### config.mk
export PLATFORM = asap7
export DESIGN_NAME = usb3_tx_scramble_skp
export DESIGN_NICKNAME = d
export VERILOG_FILES = /design/src/rtl/usb3_tx_scramble_skp.sv
export SDC_FILE = /design/constraint.sdc
export NUM_CORES = 1
export LEC_CHECK = 0
export BUFFER_PORTS_ARGS = -buffer_cell BUFx2_ASAP7_75t_R
export CAP_MARGIN = 20
export CELL_PAD_IN_SITES_DETAIL_PLACEMENT = 2
export CELL_PAD_IN_SITES_GLOBAL_PLACEMENT = 2
export CORE_MARGIN = 2
export CORE_UTILIZATION = 35
export CORNER = BC
export CTS_CLUSTER_DIAMETER = 5
export DETAILED_ROUTE_END_ITERATION = 10
export PLACE_DENSITY = 0.84
export RECOVER_POWER = 25
export SKIP_LAST_GASP = 1
export SYNTH_ARGS = -nofsm -noshare
export SYNTH_HDL_FRONTEND = slang
export SYNTH_SLANG_ARGS = --single-unit
### constraint.sdc
# times in ps, capacitances in fF
create_clock -name local_clk -period 550 [get_ports local_clk]
set_input_delay 110 -clock local_clk [delete_from_list [all_inputs] [get_ports local_clk]]
set_output_delay 110 -clock local_clk [all_outputs]
set_load 0.5 [all_outputs]
### src/rtl/usb3_tx_scramble_skp.sv
// usb3_tx_scramble_skp
//
// USB 3.0 TX scrambler with SKP ordered-set insertion. It sits between the
// link-layer TX mux and the PIPE TX interface and has one register stage.
//
// Every consumed input word advances a symbol counter. Each SKP_INTERVAL
// symbols earn one SKP credit, and credits wait in a small saturating queue.
// When insertion is allowed, the input word is stalled for one cycle and a
// word of SKP symbols (BYTES/2 ordered sets) goes out in its place.
//
// Data symbols are scrambled by the x^16+x^5+x^4+x^3+1 LFSR. The lanes are
// handled in time order (lane 0 first), and a COM on any lane reseeds the
// LFSR for the lanes after it.
//
// Ports:
//   local_clk         clock
//   reset_n           synchronous, active-low reset
//   scram_en          1 = scramble D symbols; 0 = pass through, LFSR held at seed
//   skp_en            1 = symbol counter and SKP insertion active
//   skp_inhibit       block insertion; credits keep accumulating
//   skp_defer         postpone insertion this cycle
//   raw_datak/raw_data  input word (K flags / symbols, lane 0 in bits [7:0])
//   raw_active        packet in flight; no insertion while 1
//   raw_stall         combinational; 1 = input word not consumed this cycle
//   proc_datak/proc_data  registered output word
//   skp_queued        pending SKP ordered-set count
//   err_skp_overflow  sticky; a credit was dropped because the queue was full
module usb3_tx_scramble_skp #(
    parameter int          BYTES        = 4,
    parameter int          SKP_INTERVAL = 354,
    parameter int          MAX_QUEUED   = 4,
    parameter logic [15:0] LFSR_SEED    = 16'hFFFF
) (
    input  logic                 local_clk,
    input  logic                 reset_n,
    input  logic                 scram_en,
    input  logic                 skp_en,
    input  logic                 skp_inhibit,
    input  logic                 skp_defer,
    input  logic [BYTES-1:0]     raw_datak,
    input  logic [8*BYTES-1:0]   raw_data,
    input  logic                 raw_active,
    output logic                 raw_stall,
    output logic [BYTES-1:0]     proc_datak,
    output logic [8*BYTES-1:0]   proc_data,
    output logic [2:0]           skp_queued,
    output logic                 err_skp_overflow
);

    localparam int CW = $clog2(SKP_INTERVAL + BYTES);
    localparam logic [CW-1:0] BYTES_C    = CW'(BYTES);
    localparam logic [CW-1:0] INTERVAL_C = CW'(SKP_INTERVAL);
    localparam logic [2:0]    HALF_C     = 3'(BYTES / 2);
    localparam logic [2:0]    MAX_C      = 3'(MAX_QUEUED);

    localparam logic [7:0] SYM_COM = 8'hBC;
    localparam logic [7:0] SYM_SKP = 8'h3C;

    // Galois form of the scrambler. Each output bit is the LFSR MSB, taken
    // before the shift. Byte bit 0 is used first.
    function automatic logic [7:0] lfsr_key(input logic [15:0] s);
        logic [15:0] st;
        logic [7:0]  key;
        st  = s;
        key = 8'h00;
        for (int i = 0; i < 8; i++) begin
            key[i] = st[15];
            st     = {st[14:0], 1'b0} ^ (st[15] ? 16'h0039 : 16'h0000);
        end
        return key;
    endfunction

    function automatic logic [15:0] lfsr_adv8(input logic [15:0] s);
        logic [15:0] st;
        st = s;
        for (int i = 0; i < 8; i++) begin
            st = {st[14:0], 1'b0} ^ (st[15] ? 16'h0039 : 16'h0000);
        end
        return st;
    endfunction

    logic [15:0]        lfsr_reg;
    logic [CW-1:0]      cnt_reg;
    logic [2:0]         queue_reg;
    logic               err_reg;
    logic [8*BYTES-1:0] proc_data_reg;
    logic [BYTES-1:0]   proc_datak_reg;

    logic               ins;
    logic [8*BYTES-1:0] scram_data;
    logic [15:0]        lfsr_chain_out;

    assign ins = skp_en & (queue_reg != 3'd0) & ~raw_active & ~skp_defer & ~skp_inhibit;
    assign raw_stall = ins;

    // Per-lane scrambler stage. Each lane takes the LFSR state left by the
    // previous lane, so the whole word is processed in one cycle.
    genvar gi;
    generate
        for (gi = 0; gi < BYTES; gi++) begin : g_lane
            logic [15:0] lfsr_in;
            logic [15:0] lfsr_out;
            logic [7:0]  sym_in;
            logic [7:0]  sym_out;
            logic        is_k;
            logic        is_com;
            logic        is_skp;

            if (gi == 0) begin : g_first
                assign lfsr_in = lfsr_reg;
            end else begin : g_rest
                assign lfsr_in = g_lane[gi-1].lfsr_out;
            end

            assign sym_in = raw_data[8*gi +: 8];
            assign is_k   = raw_datak[gi];
            assign is_com = is_k && (sym_in == SYM_COM);
            assign is_skp = is_k && (sym_in == SYM_SKP);

            always_comb begin
                lfsr_out = lfsr_in;
                sym_out  = sym_in;
                if (!scram_en || is_com) begin
                    lfsr_out = LFSR_SEED;
                end else if (!is_skp) begin
                    // K symbols other than SKP still step the LFSR.
                    lfsr_out = lfsr_adv8(lfsr_in);
                    if (!is_k) begin
                        sym_out = sym_in ^ lfsr_key(lfsr_in);
                    end
                end
            end

            assign scram_data[8*gi +: 8] = sym_out;
        end
    endgenerate

    assign lfsr_chain_out = g_lane[BYTES-1].lfsr_out;

    // Symbol counter and credit generation. The remainder carries over when
    // the interval is crossed, so credits do not drift when BYTES does not
    // divide SKP_INTERVAL.
    logic [CW-1:0] cnt_sum;
    logic          credit;

    assign cnt_sum = cnt_reg + BYTES_C;
    assign credit  = skp_en & ~ins & (cnt_sum >= INTERVAL_C);

    // One SKP word carries BYTES/2 ordered sets. A single pending set is
    // still sent as a whole word.
    logic [2:0] dec;
    logic [2:0] queue_next;
    logic       overflow;

    always_comb begin
        dec        = 3'd0;
        queue_next = queue_reg;
        overflow   = 1'b0;
        if (ins) begin
            dec = (queue_reg < HALF_C) ? queue_reg : HALF_C;
        end
        if (credit) begin
            if (queue_reg == MAX_C && dec == 3'd0) begin
                overflow = 1'b1;
            end else begin
                queue_next = queue_reg + 3'd1 - dec;
            end
        end else begin
            queue_next = queue_reg - dec;
        end
    end

    always_ff @(posedge local_clk) begin
        if (!reset_n) begin
            lfsr_reg       <= LFSR_SEED;
            cnt_reg        <= '0;
            queue_reg      <= 3'd0;
            err_reg        <= 1'b0;
            proc_data_reg  <= '0;
            proc_datak_reg <= '0;
        end else begin
            if (ins) begin
                proc_data_reg  <= {BYTES{SYM_SKP}};
                proc_datak_reg <= {BYTES{1'b1}};
            end else begin
                proc_data_reg  <= scram_data;
                proc_datak_reg <= raw_datak;
            end

            // The held word is scrambled later, so the LFSR must not move
            // during an inserted SKP word.
            if (!scram_en) begin
                lfsr_reg <= LFSR_SEED;
            end else if (!ins) begin
                lfsr_reg <= lfsr_chain_out;
            end

            if (!skp_en) begin
                cnt_reg <= '0;
            end else if (!ins) begin
                cnt_reg <= (cnt_sum >= INTERVAL_C) ? (cnt_sum - INTERVAL_C) : cnt_sum;
            end

            queue_reg <= queue_next;
            if (overflow) begin
                err_reg <= 1'b1;
            end
        end
    end

    assign proc_data        = proc_data_reg;
    assign proc_datak       = proc_datak_reg;
    assign skp_queued       = queue_reg;
    assign err_skp_overflow = err_reg;

endmodule

==> flow_metrics.env, run 1 <==
export IMPL_grt_max_degree=51
export IMPL_synth_top_area_share_pct=21.7
export IMPL_ys_seq_elements=64
export IMPL_hold_viol=0
export IMPL_drv_cap=0
export IMPL_tightest_slew_ps=149
export IMPL_clk_pin_slew_worst_paths_ps=18
export IMPL_synthFlopType="DFFHQNx1"
export IMPL_h_tree_depth=3
export IMPL_yosys_area_share_simple_pct=27.8
export IMPL_syn_to_final_growth_pct=9.77
export IMPL_track_usage_pct=7.27
export IMPL_async_reset_ff_share_pct=0
export IMPL_m3_length_mm=1.09
export IMPL_power_uw=663
export IMPL_finalNetCount=808
export IMPL_cp_required_ps=588
export IMPL_yosysUniqueCellTypes=44
export IMPL_rsz0062_at_grt="no"
export IMPL_n_antenna_cell=0
export IMPL_synth_area_um2=86.1
export IMPL_synth_xor_area_share_pct=18.7
export IMPL_yosysMostFrequentCell="INVx1"
export IMPL_relSlewSlack_pct=53.4
export IMPL_grt_pass1_wl_mm=3.59
export IMPL_synth_comb_area_leader="simple AND/OR/NAND/NOR gates"
export IMPL_cp_arrival_ps=470
export IMPL_status="complete, no violations"
export IMPL_hpwl_mm=1.87
export IMPL_fin_crit_sh_pct=78.6
export IMPL_grt_pass1_vias=6272
export IMPL_place_gp_congestion=0.601
export IMPL_cts_hold_buf=0
export IMPL_io_buffers=83
export IMPL_peakVddDrop_uv=2230
export IMPL_layout_drive_gt1_share_pct=43.3
export IMPL_yosysTopAreaCell="DFFHQNx1"
export IMPL_ys_seq_area_share_pct=21.7
export IMPL_core_area_um2=240
export IMPL_power_density_nw_per_um2=7010
export IMPL_die_w_um=19.7
export IMPL_clk_latency_ps=48
export IMPL_post_cts_resized=0
export IMPL_ant_nets=0
export IMPL_drc=0
export IMPL_leakage_uw=0.0648
export IMPL_finalSetupTns_ps=0
export IMPL_initial_utilization_pct=35.8
export IMPL_end_kind="flop"
export IMPL_cts_setup_buffers=0
export IMPL_syn_inst=713
export IMPL_grt_ovfl_total=0
export IMPL_worstSetupPathType="input port to flop"
export IMPL_drv_slew=0
export IMPL_synthTopCellsByArea="DFFHQNx1 22%, XNOR2x2 14%, OA21x2 5.9%, AND3x1 5.7%, INVx1 4.4%"
export IMPL_drt_pass1_iter_count=4
export IMPL_wl_mm=2.37
export IMPL_vias=6555
export IMPL_clk_path_buf_depth=2
export IMPL_wire_per_inst_um=2.68
export IMPL_min_period_ps=432
export IMPL_rows=57
export IMPL_drtIter0Drc=164
export IMPL_wl_m2_mm=1.02
export IMPL_synth_compound_area_share_pct=22.8
export IMPL_synthAdderAreaFrac_pct=0
export IMPL_yosysWarnings=1
export IMPL_path_max_fanout=26
export IMPL_finalSetupViolations=0
export IMPL_cp_start_kind="input port"
export IMPL_fmax_mhz=2310
export IMPL_die_area_um2=387
export IMPL_io_pins=84
export IMPL_die_h_um=19.7
export IMPL_largest_reg_flops=32
export IMPL_netlist_top_cells_count="86 x INVx1, 76 x XNOR2x2, 64 x DFFHQNx1, 56 x AND3x1, 50 x OA21x2"
export IMPL_cts_root_buf="BUFx4"
export IMPL_hold_path_class="flop to flop"
export IMPL_fin_skew_ps=3.53
export IMPL_syn_num_nets=756
export IMPL_syn_avg_cell_area_um2=0.121
export IMPL_cts_tree="done"
export IMPL_wl_m4_um=192
export IMPL_viasPerCell=7.42
export IMPL_cts_buffers=9
export IMPL_clock_sinks=64
## power by group
group / switching (uW) / internal, uW
combinational: 124 / 165
sequential: 11.3 / 190
clock: 69.8 / 102
## layout make-up
type	count	area, um^2
Timing Repair Buffer	90	6.78
Fill cell	1520	146
Clock inverter	2	0.175
Clock buffer	13	2.06
Multi-Input combinational cell	513	59.7
Tap cell	114	3.32
Sequential cell	64	18.7
Inverter	87	3.82
## critical path, stage by stage
cell and delay, ps:
BUFx2 14, OR2x2 17, OR5x1 32, BUFx3 29
OR4x1 41, OA211x2 36, OA21x2 19, NOR3x1 27
AOI211x1 51, XOR2x2 35, XNOR2x1 16, OA211x2 23
AOI21x1 10
## through the flow
step	instances	cell area, um^2	hold slack [ps]	setup slack, ps	utilization, %
detailed placement	868	92.3	40.8	65.9	38.4
finish	883	94.5	42.9	118	39.3
global placement	868	92.3	40.1	70.4	38.4
floorplan	713	86.1	35.7	110	-
CTS	883	94.5	41.6	123	39.3
global route	883	94.5	43.6	109	39.3
## final timing paths
| kind | cells past startpoint | slack, ps | end | start |
|---|---|---|---|---|
| max reg2reg | 11 | 160 | g_lane[0].lfsr_in[5] | g_lane[0].lfsr_in[14] |
| min reg2reg | 1 | 43 | g_lane[0].lfsr_in[3] | g_lane[0].lfsr_in[3] |
| min | 1 | 43 | g_lane[0].lfsr_in[3] | g_lane[0].lfsr_in[3] |
| max | 13 | 118 | g_lane[0].lfsr_in[5] | raw_data[0] |
## layer usage
| metal | up-vias | GRT usage, % | share of wire, % |
|---|---|---|---|
| M1 | 2536 | - | - |
| M2 | 3637 | 17.5 | 43 |
| M3 | 329 | 14.1 | 46 |
| M4 | 53 | 2.11 | 8.1 |
| M5 | 0 | 1.61 | 2.6 |
| M6 | 0 | 0 | 0 |
| M7 | - | 0 | 0 |
## cell families after synthesis
family | Yosys count
buf+inv | 136
xor+xnor | 100
flops | 64
compound gates | 161
simple gates | 252
## placed cells by master, fill, tap and decap left out, types with 21 or more instances in the layout
cell	count
AND4x1	23
AND2x2	29
XNOR2x2	76
BUFx2	83
OR3x1	33
INVx1	86
OA21x2	50
OA211x2	21
AND3x1	56
NAND2x1	39
AO21x1	30
DFFHQNx1	64
(Power assumes the default switching activity.)
==> run 2, diff against run 1 <==
==> constraint.sdc (replaced) <==
# times in ps, capacitances in fF
create_clock -name local_clk -period 400 [get_ports local_clk]
set_input_delay 80 -clock local_clk [delete_from_list [all_inputs] [get_ports local_clk]]
set_output_delay 80 -clock local_clk [all_outputs]
set_load 0.5 [all_outputs]
==> flow_metrics.env, run 2 (synthesized netlist as in run 1, its figures left out) <==
export IMPL_status="complete, no violations"
export IMPL_grt_pass1_wl_mm=3.85
export IMPL_fillers=1554
export IMPL_viasPerCell=7.23
export IMPL_finalSetupTns_ps=0
export IMPL_hpwl_mm=2.09
export IMPL_io_pins=84
export IMPL_grt_ovfl_total=0
export IMPL_layout_drive_gt1_share_pct=48.8
export IMPL_power_density_nw_per_um2=9520
export IMPL_clk_latency_ps=48
export IMPL_wire_per_inst_um=2.66
export IMPL_cts_setup_buffers=0
export IMPL_fin_skew_ps=3.62
export IMPL_die_h_um=19.7
export IMPL_drv_slew=0
export IMPL_ant_nets=0
export IMPL_cts_tree="done"
export IMPL_h_tree_depth=3
export IMPL_final_common_cell="INVx1"
export IMPL_drc=0
export IMPL_fin_crit_sh_pct=92.9
export IMPL_hold_viol=0
export IMPL_end_kind="flop"
export IMPL_drt_pass1_iter_count=4
export IMPL_post_cts_resized=0
export IMPL_cts_root_buf="BUFx4"
export IMPL_cp_required_ps=433
export IMPL_peakVddDrop_uv=4400
export IMPL_cp_start_kind="input port"
export IMPL_rsz0062_at_grt="no"
export IMPL_clk_pin_slew_worst_paths_ps=17
export IMPL_clock_sinks=64
export IMPL_syn_to_final_growth_pct=18.5
export IMPL_relSlewSlack_pct=68.3
export IMPL_path_max_fanout=15
export IMPL_r2r_start="g_lane[0].lfsr_in[13]"
export IMPL_clk_path_buf_depth=2
export IMPL_hold_path_class="flop to flop"
export IMPL_worst_hold_slack_ps=44.2
export IMPL_tightest_slew_ps=102
export IMPL_drtIter0Drc=139
export IMPL_largest_reg_flops=32
export IMPL_place_gp_congestion=0.617
export IMPL_setup_worst_path_start="raw_data[1]"
export IMPL_die_area_um2=387
export IMPL_core_area_um2=240
export IMPL_cts_hold_buf=0
export IMPL_rows=57
export IMPL_finalNetCount=887
export IMPL_fin_cells=963
export IMPL_finalSetupViolations=0
export IMPL_leakage_uw=0.0733
export IMPL_min_period_ps=372
export IMPL_track_usage_pct=7.83
export IMPL_grt_pass1_vias=6795
export IMPL_grt_max_degree=50
export IMPL_cp_arrival_ps=404
export IMPL_wl_mm=2.57
export IMPL_worstSetupPathType="input port to flop"
export IMPL_drv_cap=0
export IMPL_hp_start="g_lane[0].lfsr_in[3]"
export IMPL_n_antenna_cell=0
export IMPL_die_w_um=19.7
export IMPL_cts_buffers=9
export IMPL_io_buffers=83
export IMPL_initial_utilization_pct=35.8
export IMPL_dp_cells=947
export IMPL_mostFrequentLayoutCells="86 x INVx1, 85 x BUFx2, 76 x XNOR2x2, 76 x BUFx3, 64 x DFFHQNx1"
export IMPL_fmax_mhz=2690
export IMPL_vias=6959
## run 2: layout make-up
| class | instances | area (um^2) | share of cell area, % |
|---|---|---|---|
| clock inverters | 1 | 0.102 | 0.100 |
| repair buffers | 169 | 14.1 | 13.8 |
| well taps | 114 | 3.32 | 3.26 |
| flip-flops and latches | 64 | 18.7 | 18.3 |
| inverters | 87 | 3.82 | 3.74 |
| multi-input cells | 513 | 59.7 | 58.5 |
| clock buffers | 15 | 2.33 | 2.29 |
## run 2: worst paths after layout
| path | end | slack (ps) | depth (start not counted) |
|---|---|---|---|
| min reg2reg | g_lane[0].lfsr_in[3] | 44 | 1 |
| max | g_lane[0].lfsr_in[11] | 28 | 16 |
| max reg2reg | g_lane[0].lfsr_in[8] | 32 | 12 |
| min | g_lane[0].lfsr_in[3] | 44 | 1 |
## run 2: power breakdown
| group | internal (uW) | switching, uW |
|---|---|---|
| Sequential | 261 | 12.0 |
| Combinational | 260 | 188 |
| Clock | 154 | 95.8 |
## run 2: per-stage QoR
step / area, um^2 / worst slack (ps) / utilization (%) / total power (uW)
3_5_place_dp: 99.6 / -12.6 / 41.5 / 728
6_report: 102 / 28.5 / 42.5 / 972
3_3_place_gp: 99.6 / -10.2 / 41.5 / 723
5_1_grt: 102 / 27.1 / 42.5 / 997
4_1_cts: 102 / 35.7 / 42.5 / 974
2_1_floorplan: 86.2 / 0.774 / - / 624
## run 2: worst max-delay path, cell delays in order
cell and delay (ps):
BUFx2 12, OR2x2 16, OR5x1 34, BUFx6f 18
OR4x1 36, BUFx3 19, AO211x2 19, BUFx3 14
AOI22x1 12, NOR3x1 15, OAI22x1 16, NAND2x1 22
XNOR2x2 28, XNOR2x2 25, AO21x1 18, AOI22x1 12
## run 2: layer usage
metal	up-vias	routed length (um)	global-route usage, %
M4	47	166	1.47
M7	-	0	0
M2	3926	1060	18.0
M6	0	0	0
M5	0	52	1.58
M1	2694	-	-
M3	292	1290	16.6
==> run 3, diff against run 2 <==
--- a/config.mk
+++ b/config.mk
@@ -7,14 +7,12 @@
 export LEC_CHECK = 0
 export BUFFER_PORTS_ARGS = -buffer_cell BUFx2_ASAP7_75t_R
 export CAP_MARGIN = 20
-export CELL_PAD_IN_SITES_DETAIL_PLACEMENT = 2
-export CELL_PAD_IN_SITES_GLOBAL_PLACEMENT = 2
 export CORE_MARGIN = 2
 export CORE_UTILIZATION = 35
 export CORNER = BC
 export CTS_CLUSTER_DIAMETER = 5
 export DETAILED_ROUTE_END_ITERATION = 10
-export PLACE_DENSITY = 0.84
+export PLACE_DENSITY = 0.62
 export RECOVER_POWER = 25
 export SKIP_LAST_GASP = 1
 export SYNTH_ARGS = -nofsm -noshare
==> flow_metrics.env, run 3 (synthesized netlist as in run 1, its figures left out) <==
export IMPL_cts_setup_buffers=0
export IMPL_slowest_delay_ps=34
export IMPL_post_cts_resized=0
export IMPL_io_buffers=83
export IMPL_grt_pass1_wl_mm=3.40
export IMPL_clk_latency_ps=47
export IMPL_wl_m2_um=951
export IMPL_r2r_start="g_lane[0].lfsr_in[13]"
export IMPL_fin_crit_sh_pct=91.9
export IMPL_critPathSlowestCell="OR5x1"
export IMPL_vias=6922
export IMPL_syn_to_final_growth_pct=16.9
export IMPL_tightest_slew_ps=110
export IMPL_routed_top_layer="M5"
export IMPL_die_w_um=19.7
export IMPL_initial_utilization_pct=35.8
export IMPL_clock_sinks=64
export IMPL_mostFrequentLayoutCells="86 x INVx1, 85 x BUFx2, 76 x XNOR2x2"
export IMPL_drt_pass1_iter_count=4
export IMPL_multi_input_area_um2=59.7
export IMPL_path_max_fanout=20
export IMPL_cts_buffers=9
export IMPL_hpwl_mm=1.81
export IMPL_n_antenna_cell=0
export IMPL_fmax_mhz=2720
export IMPL_clk_path_buf_depth=2
export IMPL_finalSetupViolations=0
export IMPL_power_density_nw_per_um2=9030
export IMPL_cts_hold_buf=0
export IMPL_cts_root_buf="BUFx4"
export IMPL_clockPowerShare_pct=22.1
export IMPL_wl_mm=2.26
export IMPL_clk_pin_slew_worst_paths_ps=17
export IMPL_r2r_end="g_lane[0].lfsr_in[12]"
export IMPL_hold_path_class="flop to flop"
export IMPL_cp_arrival_ps=401
export IMPL_drc=0
export IMPL_largest_reg_flops=32
export IMPL_crit_path_end="g_lane[0].lfsr_in[11]"
export IMPL_drv_cap=0
export IMPL_power_internal_uw=624
export IMPL_setup_slack_ps=32.5
export IMPL_peakVddDrop_uv=2940
export IMPL_cp_start_kind="input port"
export IMPL_p_comb_share_pct=47.8
export IMPL_grt_ovfl_total=0
export IMPL_end_kind="flop"
export IMPL_status="complete, no violations"
export IMPL_wl_m4_um=248
export IMPL_die_area_um2=387
export IMPL_final_common_cell="INVx1"
export IMPL_min_period_ps=368
export IMPL_m3_length_mm=1.01
export IMPL_io_pins=84
export IMPL_fillers=1246
export IMPL_p_sw_uw=284
export IMPL_rows=57
export IMPL_relSlewSlack_pct=65.5
export IMPL_finalNetCount=880
export IMPL_hold_viol=0
export IMPL_cp_required_ps=433
export IMPL_place_gp_congestion=0.615
export IMPL_wire_per_inst_um=2.37
export IMPL_fin_skew_ps=3.11
export IMPL_p_sw_share_pct=31.3
export IMPL_regArea_um2=18.7
export IMPL_grt_pass1_vias=6003
export IMPL_grt_max_degree=50
export IMPL_h_tree_depth=3
export IMPL_rrSetupSlack_ps=39
export IMPL_setup_worst_path_start="raw_data[1]"
export IMPL_viasPerCell=7.25
export IMPL_cts_tree="done"
export IMPL_core_area_um2=240
export IMPL_dp_cells=940
export IMPL_fin_cells=955
export IMPL_drtIter0Drc=170
export IMPL_track_usage_pct=6.92
export IMPL_dp_slack_ps=-10.7
export IMPL_leakage_uw=0.0718
export IMPL_path_cells="BUFx2, OR2x2, OR5x1, BUFx6f, OR4x1, BUFx3, AOI211x1, OA21x2, NOR3x1, BUFx3, XNOR2x2, AO21x1, AND2x2, XNOR2x2, AO21x1, AOI22x1"
export IMPL_die_h_um=19.7
export IMPL_drv_slew=0
export IMPL_ant_nets=0
export IMPL_sequentialPowerShare_pct=30.1
export IMPL_worstSetupPathType="input port to flop"
export IMPL_layout_drive_gt1_share_pct=48.3
export IMPL_rsz0062_at_grt="no"
export IMPL_rr_worst_depth=13
-- run 3: cell types whose count changed in the layout (fill, tap and decap cells not counted) --
cell and change:
BUFx6f -3, INVx3 +1, BUFx24 -1, BUFx4f +1
INVx5 -1, BUFx3 -4, BUFx12 -1
-- run 3: power groups by stage --
| stage | combinational, uW | sequential [uW] | clock [uW] |
|---|---|---|---|
| floorplan | 348 | 276 | 0 |
| global placement | 432 | 282 | 0 |
| detailed placement | 433 | 281 | 0 |
| CTS | 434 | 273 | 203 |
| global route | 450 | 274 | 212 |
| finish | 434 | 273 | 201 |
-- run 3: cell type report --
type,instances,share of cell area [%]
Clock buffer,14,1.77
Clock inverter,1,0.0724
Inverter,87,3.79
Multi-Input combinational cell,513,59.3
Sequential cell,64,18.5
Tap cell,114,3.30
Timing Repair Buffer,162,13.2
-- run 3: per-layer routing --
metal,vias to the layer above,track usage [%]
M1,2677,-
M2,3753,17.3
M3,444,12.8
M4,48,2.21
M5,0,1.35
M6,0,0
M7,-,0
-- run 3: stage by stage --
stage                     cell area (um^2)  utilization, %  hold slack [ps]  power [uW]  TNS [ps]
after global routing                   101            41.9             45.0         935         0
after floorplan                       86.2               -             35.7         624         0
after CTS                              101            41.9             43.6         910         0
after global placement                98.8            41.1             43.3         714     -62.0
final                                  101            41.9             43.9         908         0
after detailed placement              98.8            41.1             43.0         714     -67.9
-- run 3: worst min path at each step --
stage,from,slack [ps],end,cells after the start
floorplan,g_lane[0].lfsr_in[3],36,g_lane[0].lfsr_in[3],1
global route,g_lane[0].lfsr_in[3],45,g_lane[0].lfsr_in[3],1
global placement,g_lane[0].lfsr_in[3],43,g_lane[0].lfsr_in[3],1
detailed placement,g_lane[0].lfsr_in[3],43,g_lane[0].lfsr_in[3],1
finish,g_lane[0].lfsr_in[3],44,g_lane[0].lfsr_in[3],1
CTS,g_lane[0].lfsr_in[3],44,g_lane[0].lfsr_in[3],1
-- run 3: worst max-delay path: cells and delay by family --
kind / cells / cell delay [ps]
XOR/XNOR: 2 / 46
buffers and inverters: 4 / 71
AO/OA/AOI/OAI: 5 / 77
AND/OR/NAND/NOR: 5 / 117
